## src/rtl/qoa_slice_unpacker.sv

```systemverilog
// QOA slice unpacker: gathers 8 bytes into a 64-bit big-endian slice and
// streams its 20 dequantised residuals over a valid/ready handshake.
// One slice is held for emission while the next one assembles.
module qoa_slice_unpacker #(
    parameter int unsigned NUM_RES     = 20,
    parameter int unsigned SLICE_BYTES = 8
) (
    input  logic        sys_clk,
    input  logic        sys_rst_n,
    input  logic        byte_valid,
    input  logic [7:0]  byte_in,
    input  logic        slice_sync,
    output logic        res_valid,
    input  logic        res_ready,
    output logic [15:0] res_data,
    output logic [4:0]  res_index,
    output logic        res_last,
    output logic [3:0]  sf_index,
    output logic        overflow
);

    localparam int unsigned CntW = $clog2(SLICE_BYTES);
    localparam logic [CntW-1:0] LastByte = CntW'(SLICE_BYTES - 1);
    localparam logic [4:0] LastIdx = 5'(NUM_RES - 1);

    typedef enum logic [0:0] {StEmpty, StEmit} state_e;

    logic [CntW-1:0] byte_cnt_q, byte_cnt_d;
    logic [63:0]     assembly_q, assembly_d;
    logic [63:0]     holding_q, holding_d;
    logic [4:0]      res_index_q, res_index_d;
    logic            overflow_q, overflow_d;
    state_e          state_q, state_d;

    logic        slice_complete;
    logic [63:0] completed;
    logic        accept;

    // Byte assembly; slice_sync has priority and drops a coincident byte.
    always_comb begin
        byte_cnt_d     = byte_cnt_q;
        assembly_d     = assembly_q;
        slice_complete = 1'b0;
        completed      = {assembly_q[55:0], byte_in};
        if (slice_sync) begin
            byte_cnt_d = '0;
        end else if (byte_valid) begin
            assembly_d = completed;
            if (byte_cnt_q == LastByte) begin
                byte_cnt_d     = '0;
                slice_complete = 1'b1;
            end else begin
                byte_cnt_d = byte_cnt_q + 1'b1;
            end
        end
    end

    assign accept = (state_q == StEmit) && res_ready;

    // Holding-register FSM: load, step through residuals, flag dropped slices.
    always_comb begin
        state_d     = state_q;
        holding_d   = holding_q;
        res_index_d = res_index_q;
        overflow_d  = overflow_q;
        unique case (state_q)
            StEmpty: begin
                if (slice_complete) begin
                    holding_d   = completed;
                    res_index_d = '0;
                    state_d     = StEmit;
                end
            end
            StEmit: begin
                if (accept && res_index_q == LastIdx) begin
                    res_index_d = '0;
                    if (slice_complete) begin
                        holding_d = completed;
                    end else begin
                        state_d = StEmpty;
                    end
                end else begin
                    if (accept) begin
                        res_index_d = res_index_q + 1'b1;
                    end
                    if (slice_complete) begin
                        overflow_d = 1'b1;
                    end
                end
            end
            default: state_d = StEmpty;
        endcase
    end

    // State registers.
    always_ff @(posedge sys_clk or negedge sys_rst_n) begin
        if (!sys_rst_n) begin
            byte_cnt_q  <= '0;
            assembly_q  <= '0;
            holding_q   <= '0;
            res_index_q <= '0;
            overflow_q  <= 1'b0;
            state_q     <= StEmpty;
        end else begin
            byte_cnt_q  <= byte_cnt_d;
            assembly_q  <= assembly_d;
            holding_q   <= holding_d;
            res_index_q <= res_index_d;
            overflow_q  <= overflow_d;
            state_q     <= state_d;
        end
    end

    logic [5:0]  q_lo;
    logic [2:0]  q;
    logic [15:0] sf_val;
    logic [15:0] mag;

    // Field extraction and dequantisation of the current residual.
    always_comb begin
        q_lo = 6'd57 - ({1'b0, res_index_q} + {res_index_q, 1'b0});
        q    = holding_q[q_lo +: 3];
        unique case (holding_q[63:60])
            4'd0:    sf_val = 16'd1;
            4'd1:    sf_val = 16'd7;
            4'd2:    sf_val = 16'd21;
            4'd3:    sf_val = 16'd45;
            4'd4:    sf_val = 16'd84;
            4'd5:    sf_val = 16'd138;
            4'd6:    sf_val = 16'd211;
            4'd7:    sf_val = 16'd304;
            4'd8:    sf_val = 16'd421;
            4'd9:    sf_val = 16'd562;
            4'd10:   sf_val = 16'd731;
            4'd11:   sf_val = 16'd928;
            4'd12:   sf_val = 16'd1157;
            4'd13:   sf_val = 16'd1419;
            4'd14:   sf_val = 16'd1715;
            default: sf_val = 16'd2048;
        endcase
        unique case (q[2:1])
            2'd0:    mag = (sf_val * 16'd3 + 16'd2) >> 2;
            2'd1:    mag = (sf_val * 16'd5 + 16'd1) >> 1;
            2'd2:    mag = (sf_val * 16'd9 + 16'd1) >> 1;
            default: mag = sf_val * 16'd7;
        endcase
    end

    assign res_valid = (state_q == StEmit);
    // Gated so the idle/reset value reads as zero rather than the q=0 magnitude.
    assign res_data  = !res_valid ? 16'd0 : (q[0] ? (16'd0 - mag) : mag);
    assign res_index = res_index_q;
    assign res_last  = (res_index_q == LastIdx);
    assign sf_index  = holding_q[63:60];
    assign overflow  = overflow_q;

endmodule
```

## config.mk

```make
export PLATFORM = asap7
export DESIGN_NAME = qoa_slice_unpacker
export DESIGN_NICKNAME = d
export VERILOG_FILES = /design/src/rtl/qoa_slice_unpacker.sv
export SDC_FILE = /design/constraint.sdc
export NUM_CORES = 1
export LEC_CHECK = 0
export BUFFER_PORTS_ARGS = -buffer_cell BUFx4_ASAP7_75t_R
export CORE_MARGIN = 2.5
export CORE_UTILIZATION = 60
export CORNER = TC
export CTS_CLUSTER_DIAMETER = 8
export DETAILED_ROUTE_END_ITERATION = 8
export PLACE_DENSITY_LB_ADDON = 0.3
export SLEW_MARGIN = 30
export SYNTH_ARGS = -nofsm -noshare
export SYNTH_HDL_FRONTEND = slang
export SYNTH_SLANG_ARGS = --single-unit
```

## constraint.sdc

```tcl
# times in ps, capacitances in fF
create_clock -name sys_clk -period 936 [get_ports sys_clk]
set_input_delay 140.4 -clock sys_clk [delete_from_list [all_inputs] [get_ports sys_clk]]
set_output_delay 140.4 -clock sys_clk [all_outputs]
set_load 1 [all_outputs]
```

==> qor.yml, run 1 <==
synth:
  yosys.area.top_type: "DFFASRHQNx1"
  synth.avg_cell_area_um2: 0.132
  yosysWarningCount: 1
  ys.flop_type: "DFFASRHQNx1"
  synth_fa_ha_area_share_pct: 0.235
  synth_top_cell_area_share_pct: 34.5
  ys_ff_latch: 130
  syn-cell-area_um2: 143
  post-synth-top-count-cell: "AND3x1"
  synth_compound_area_share_pct: 30.7
  synth_comb_area_leader: "compound AO/OA/AOI/OAI gates"
  synthCells: 1083
  ys_seq_area_share_pct: 34.5
  yosys.area_share.simple_pct: 24.1
  synth_area_leaders: "DFFASRHQNx1, AOI21x1, AND3x1, OA211x2, BUFx2"
  synth_common_cells: "AND3x1, DFFASRHQNx1, AOI21x1"
  synthArstFlopShare_pct: 100
  synth_xor_area_share_pct: 2.27
  synth.distinct_cells: 48
timing:
  drv_slew: 0
  setup_tns_ps: 0
  min_period_over_period_pct: 97.4
  worstMarginPinSlew_ps: 182
  period_needed_ps: 912
  hold_violations: 0
  setup_viol: 0
  slew_headroom_pct: 43.2
  skew_ps: 9.71
  worst_slack_ps: 24.3
  fmax_ghz: 1.10
  grt_setup_unrepaired: "no"
floorplanning:
  ios: 41
  die-area_um2: 417
  fp.coreArea_um2: 232
  die_width_um: 20.4
  start_util_pct: 61.5
  num_rows: 56
  die_h_um: 20.4
setup_path:
  ff2ff_path_depth: 9
  cp-end-kind: "primary output"
  crit_family: "simple AND/OR/NAND/NOR gates"
  cpMostUsedCell: "OR3x1"
  crit_fanout: 39
  cp-start-kind: "flip-flop"
  critPathArrivalTime_ps: 771
  worstPathBufferInverterCount: 2
  cp_cell_sequence: "BUFx3 -> OR3x1 -> NAND2x1 -> OA211x2 -> OR3x1 -> AO22x2 -> AND2x2 -> AO32x1 -> OR3x1 -> AO21x1 -> XOR2x2 -> AND2x2 -> BUFx4"
  slowest_stage: "OR3x1"
  rrSetupSlack_ps: 363
  critPathKind: "reg2out"
  slowest_delay_ps: 93
  cp_data_required_time_ps: 796
  worstSetupPathDepth: 13
detailed_routing:
  drtIter0Drc: 351
  vias: 10947
  routedWlPerCell_um: 2.40
  vias_per_cell: 8.37
  wl_m3_um: 1590
  ant_nets: 0
  drc: 0
  first_pass_iters: 4
  wirelength_um: 3130
  dr_wl_m4_um: 370
  wl_m2_um: 1130
layout:
  area_growth_pct: 8.79
  n_antenna_cell: 0
  drive_above_1_share_pct: 26.6
  nets: 1197
  fillCellCount: 1157
place:
  dp_slack_ps: 121
  hpwl_um: 2130
  io_buffers: 40
  gp_congestion: 0.603
clocking:
  cts_setup_buffers: 0
  clk_pin_slew_ps: 16
  cts_hold_buf: 0
  cts_root_buf: "BUFx4"
  cts_tree: "done"
  cts_buffers: 17
  ctsResizeCount: 0
  cts_buffer_depth: 2
  insertion_delay_ps: 89
  numClockSinks: 130
  htree_levels: 4
pwr:
  p_per_area_nw_per_um2: 8860
  ir_drop_v: 0.00708
  leakage_nw: 128
global_routing:
  grt_first_pass_wirelength_um: 4920
  grt_overflow: 0
  track_usage_pct: 8.86
  grt_max_degree: 69
  grt_pass1_vias: 9319
run_status:
  status: "finished, final reports clean"
run:
  drv_cap: 0
hold_path:
  hold_depth: 1
  worstHoldPathType: "reg2reg"
## power breakdown
| part | switching, mW | leakage, nW | internal, mW |
|---|---|---|---|
| logic | 0.522 | 95.5 | 0.492 |
| registers | 0.0237 | 25.1 | 0.164 |
| clock network | 0.0773 | 7.41 | 0.0961 |
## worst reg2reg max path, stage by stage, from the launching register on
cell and delay (ps):
DFFASRHQNx1 72, BUFx3 66, NOR2x1 56, AND3x1 36, AO21x2 27, BUFx3 36
BUFx16f 60, NAND2x1 64, BUFx6f 56, AO21x1 81
## kinds of logic (layout without fill, tap and decap cells)
| logic type | after synthesis | in the layout |
|---|---|---|
| DFF | 130 | 130 |
| xor gates and xnor gates | 20 | 20 |
| and+or+nand+nor | 381 | 381 |
| adders and majority gates | 2 | 2 |
| other | 1 | 130 |
| buffers and inverters | 171 | 155 |
| AOI/OAI and AO/OA | 378 | 378 |
## registers in the layout (all words and copies together), names as in the netlist
register    cells
holding_q      64
byte_cnt_q      3
overflow        1
assembly_q     56
res_valid       1
res_index       5
## final timing paths
kind | from | end
max in group asynchronous | sys_rst_n | holding_q[62]
hold reg to reg | assembly_q[55] | assembly_q[55]
min in group asynchronous | sys_rst_n | assembly_q[7]
setup reg to reg | res_index[1] | holding_q[3]
hold / removal | assembly_q[55] | assembly_q[55]
setup / recovery | res_index[0] | res_data[2]
## area by class of cell
| cell class | instances | area [um^2] | share of cell area, % |
|---|---|---|---|
| clock buffers | 21 | 4.05 | 2.61 |
| well taps | 112 | 3.27 | 2.10 |
| clock inverters | 11 | 1.55 | 0.996 |
| flip-flops and latches | 130 | 49.3 | 31.8 |
| inverters | 60 | 2.68 | 1.73 |
| repair buffers | 63 | 6.91 | 4.45 |
| tie cells | 130 | 5.69 | 3.66 |
| multi-input cells | 781 | 81.8 | 52.7 |
## metrics by stage
step	cell area, um^2	hold slack [ps]	std cells	utilization (%)	power [mW]
4_1_cts	154	57.3	1305	66.5	1.37
5_1_grt	155	58.9	1308	66.9	1.42
6_report	155	56.7	1308	66.9	1.37
2_1_floorplan	148	55.2	1212	-	1.08
3_5_place_dp	149	57.7	1273	64.1	1.19
3_3_place_gp	149	57.0	1273	64.1	1.19
## layer usage
layer	vias up	track usage [%]	share of wire [%]
M1	3952	-	-
M2	6043	21.8	36
M3	902	17.9	51
M4	50	1.86	12
M5	0	1.39	1.3
M6	0	0	0
M7	-	0	0
## cell usage in the layout, fill, tap and decap left out, drive strengths merged, types with 22 or more instances in the layout
cell / instances
NOR2: 32
NAND2: 62
INV: 69
AOI21: 115
OR3: 37
AO221: 22
BUF: 84
AND3: 135
DFFASRHQN: 130
AND2: 59
TIEHI: 130
OA21: 48
OA211: 62
AO21: 70
Note: power is estimated with default switching activity, not from simulation.
==> run 2, diff against run 1 <==
BUFFER_PORTS_ARGS = not set   (was -buffer_cell BUFx4_ASAP7_75t_R)
DONT_BUFFER_PORTS = 1   (was not set)
PLACE_DENSITY = 0.78   (was not set)
PLACE_DENSITY_LB_ADDON = not set   (was 0.3)
SLEW_MARGIN = 20   (was 30)
==> run 2 against run 1 <==
Register-to-register slack improved by 130 ps. Highest routed layer unchanged. Cell count decreased by 3.3%. Critical endpoint unchanged. Combinational power decreased by 9.7%. Largest power group unchanged.
==> qor.yml, run 2 (same netlist as run 1, synthesis figures left out) <==
place:
  io_buffers: 0
  dp_slack_ps: 131
  gp_congestion: 0.573
  hpwl_um: 2140
layout:
  nets: 1154
  top_register: "holding_q"
  most-common-layout-cells: "AND3x1, DFFASRHQNx1, TIEHIx1"
  area_growth_pct: 5.57
  n_antenna_cell: 0
  largest_reg_flops: 64
  drive_above_1_share_pct: 23.9
  final_util_pct: 64.9
  layout_commonest_cell: "AND3x1"
setup_path:
  cp_data_required_time_ps: 796
  critPathLaunch: "res_index[3]"
  critPathArrivalTime_ps: 751
  cp-start-kind: "flip-flop"
  cp-end-kind: "primary output"
  crit_fanout: 19
  critPathKind: "reg2out"
  reg2reg_from: "res_index[1]"
  ff2ff_path_depth: 7
timing:
  setup_viol: 0
  fmax_ghz: 1.12
  period_needed_ps: 892
  worstMarginPinSlew_ps: 283
  whs_ps: 32.2
  min_period_over_period_pct: 95.2
  slew_headroom_pct: 11.4
  grt_setup_unrepaired: "no"
  skew_ps: 6.31
  setup_tns_ps: 0
  hold_violations: 0
  worst_slack_ps: 44.5
  drv_slew: 0
global_routing:
  grt_first_pass_wirelength_um: 4900
  grt_max_degree: 131
  grt_pass1_vias: 9076
  grt_overflow: 0
  track_usage_pct: 8.91
floorplanning:
  num_rows: 56
  start_util_pct: 61.5
  die_h_um: 20.4
  fp.coreArea_um2: 232
  ios: 41
  die-area_um2: 417
  die_width_um: 20.4
detailed_routing:
  drtIter0Drc: 414
  vias: 10791
  wirelength_um: 3160
  ant_nets: 0
  vias_per_cell: 8.53
  routedWlPerCell_um: 2.49
  drc: 0
  first_pass_iters: 4
clocking:
  cts_buffer_depth: 2
  cts_buffers: 17
  clk_pin_slew_ps: 17
  numClockSinks: 130
  cts_root_buf: "BUFx4"
  ctsResizeCount: 0
  cts_tree: "done"
  insertion_delay_ps: 87
  htree_levels: 4
  cts_setup_buffers: 0
  cts_hold_buf: 0
pwr:
  ir_drop_v: 0.00602
  p_per_area_nw_per_um2: 8430
  leakage_nw: 120
run_status:
  status: "finished, final reports clean"
hold_path:
  worstHoldPathType: "in2async"
run:
  drv_cap: 0
## run 2: changes by cell type in the layout (fill, tap and decap cells not counted), sizes merged
| cell | change |
|---|---|
| CKINVDC | +3 |
| INV | -1 |
| BUF | -45 |
## run 2: worst paths after layout
kind                                       end  slack [ps]
worst max-delay path               res_data[2]          44
worst min-delay path              holding_q[0]          32
worst max register to register   holding_q[62]         489
worst min register to register  assembly_q[49]          56
max in group asynchronous        holding_q[63]         811
min in group sys_clk             byte_cnt_q[1]          47
## run 2: area by class of cell
type | count | area (um^2)
Tie cell | 130 | 5.69
Multi-Input combinational cell | 781 | 81.8
Timing Repair Buffer | 20 | 1.81
Tap cell | 112 | 3.27
Sequential cell | 130 | 49.3
Inverter | 60 | 2.68
Clock inverter | 13 | 2.46
Fill cell | 1218 | 81.3
Clock buffer | 19 | 3.65
## run 2: stage by stage
stage	std cells	cell area, um^2	total power, mW
after global routing	1265	151	1.32
after floorplan	1212	148	1.08
final	1265	151	1.27
after CTS	1265	151	1.27
after global placement	1233	144	1.09
after detailed placement	1233	144	1.10
## run 2: power by group
group	internal (mW)	switching, mW	leakage, nW
registers	0.164	0.0232	25.1
clock network	0.0893	0.0810	7.18
logic	0.409	0.503	87.8
total	0.662	0.608	120
## run 2: layer usage
layer / vias up / wire [um] / part of all wire [%] / global-route usage (%)
M7: - / 0 / 0 / 0
M3: 913 / 1590 / 50 / 17.8
M2: 5954 / 1090 / 35 / 21.6
M6: 0 / 0 / 0 / 0
M4: 60 / 427 / 14 / 2.52
M1: 3864 / - / - / -
M5: 0 / 44 / 1.4 / 1.25
## run 2: critical path, stage by stage (launching register included)
cell and delay, ps:
DFFASRHQNx1 87, INVx2 34, NAND2x1 14, OA21x2 21
FAx1 54, BUFx3 32, INVx1 46, AND4x1 47
NOR3x1 22, AOI22x1 72, XNOR2x2 55, AO32x1 32
OR3x1 56, AO21x1 37, XOR2x2 33, AND2x2 20
==> run 3, diff against run 2 <==
CORE_ASPECT_RATIO = 0.7   (was not set)
PLACE_DENSITY = 0.8   (was 0.78)
==> run 3 against run 2 <==
The run now ends with max-slew violations unresolved. Combinational power is 1% higher. Die area up 0.59%. First-iteration DRC count is 13% higher. Register-to-register slack worse by 23 ps. Sequential share of layout area grew 0.32 points. Power increased by 0.48%. Critical path type unchanged. Critical endpoint unchanged. Largest power group unchanged.
==> qor.yml, run 3 (same netlist as run 1, synthesis figures left out) <==
run_status:
  status: "complete, but fails checks"
  violations: "max-slew violations"
pwr:
  p_per_area_nw_per_um2: 8550
  ir_drop_v: 0.00348
  leakage_nw: 120
clocking:
  numClockSinks: 130
  insertion_delay_ps: 87
  htree_levels: 4
  cts_setup_buffers: 0
  cts_tree: "done"
  cts_root_buf: "BUFx4"
  cts_buffer_depth: 2
  cts_hold_buf: 0
  clk_pin_slew_ps: 16
  ctsResizeCount: 0
  cts_buffers: 17
setup_path:
  worstPathBufferInverterCount: 1
  crit_fanout: 96
  cp-end-kind: "primary output"
  cp-start-kind: "flip-flop"
  critPathKind: "reg2out"
  slowest_delay_ps: 82
  crit_family: "compound AO/OA/AOI/OAI gates"
  cpMostUsedCell: "OR3x1"
  cp_cell_sequence: "BUFx6f -> AO21x2 -> NAND2x1 -> OA211x2 -> OR3x1 -> AOI22x1 -> XNOR2x2 -> AO32x1 -> OR3x1 -> AO21x1 -> XOR2x2 -> AND2x2"
  cp_data_required_time_ps: 796
  critPathArrivalTime_ps: 777
  slowest_stage: "AO21x2"
timing:
  fmax_ghz: 1.09
  hold_violations: 0
  min_period_over_period_pct: 98.0
  setup_tns_ps: 0
  worstMarginPinSlew_ps: 321
  setup_viol: 0
  slew_headroom_pct: -0.403
  drv_slew: 6
  worst_slack_ps: 18.8
  skew_ps: 6.19
  grt_setup_unrepaired: "no"
  period_needed_ps: 917
layout:
  top_register: "holding_q"
  most-common-layout-cells: "AND3x1, DFFASRHQNx1, TIEHIx1"
  layout_commonest_cell: "AND3x1"
  drive_above_1_share_pct: 23.7
  fillCellCount: 1238
  largest_reg_flops: 64
  area_growth_pct: 4.56
  multi_input_area_um2: 81.8
  nets: 1151
  n_antenna_cell: 0
  register_area_um2: 49.3
  final_util_pct: 64.0
floorplanning:
  die_h_um: 17.9
  fp.coreArea_um2: 233
  ios: 41
  num_rows: 47
  die-area_um2: 419
  die_width_um: 23.4
  start_util_pct: 61.2
place:
  gp_congestion: 0.597
  hpwl_um: 2220
  io_buffers: 0
  dp_slack_ps: 102
detailed_routing:
  first_pass_iters: 6
  routedWlPerCell_um: 2.59
  ant_nets: 0
  drtIter0Drc: 467
  wirelength_um: 3220
  vias: 11076
  drc: 0
  vias_per_cell: 8.90
hold_path:
  worstHoldPathType: "in2async"
global_routing:
  grt_max_degree: 131
  grt_overflow: 0
  track_usage_pct: 8.97
  grt_pass1_vias: 8959
  grt_first_pass_wirelength_um: 4980
run:
  drv_cap: 0
-- run 3: changes by cell type in the layout (fill, tap and decap cells not counted), moves of 2 or more --
cell,previous run,this run
CKINVDCx6p67,2,0
BUFx3,19,15
INVx3,2,5
INVx6,1,3
INVx5,3,1
-- run 3: final cells by class --
| cell class | instances | share of cell area [%] |
|---|---|---|
| inverters | 60 | 1.80 |
| tie cells | 130 | 3.81 |
| clock buffers | 19 | 2.51 |
| repair buffers | 17 | 1.08 |
| flip-flops and latches | 130 | 33.0 |
| multi-input cells | 781 | 54.8 |
| clock inverters | 13 | 1.09 |
| well taps | 94 | 1.84 |
-- run 3: path summary, 6_finish.rpt --
check | start | endpoint | slack [ps] | cells after the start
max | res_index[1] | res_data[2] | 19 | 12
min | sys_rst_n | holding_q[13] | 31 | 0
max reg2reg | res_index[1] | holding_q[62] | 467 | 7
min reg2reg | assembly_q[49] | assembly_q[49] | 56 | 1
max in group asynchronous | sys_rst_n | assembly_q[29] | 801 | 0
min in group sys_clk | slice_sync | byte_cnt_q[1] | 46 | 1
-- run 3: per-layer routing --
layer | GRT usage [%] | part of all wire, % | routed length, um | up-vias
M7 | 0 | 0 | 0 | -
M6 | 0 | 0 | 0 | 0
M5 | 1.53 | 1.6 | 51 | 0
M4 | 3.11 | 16 | 529 | 64
M3 | 15.4 | 45 | 1440 | 1048
M2 | 23.9 | 37 | 1210 | 6106
M1 | - | - | - | 3858
-- run 3: stage by stage --
step | cells | total power [mW] | hold slack [ps] | instance area (um^2)
after floorplan | 1212 | 1.08 | 55.2 | 148
after global placement | 1212 | 1.10 | 56.7 | 144
after detailed placement | 1212 | 1.10 | 57.2 | 144
after CTS | 1244 | 1.27 | 29.2 | 149
after global routing | 1244 | 1.32 | 24.6 | 149
final | 1244 | 1.28 | 30.9 | 149
-- run 3: power by group --
group / internal [mW] / switching (mW)
sequential: 0.164 / 0.0248
clock: 0.0901 / 0.0758
combinational: 0.409 / 0.512
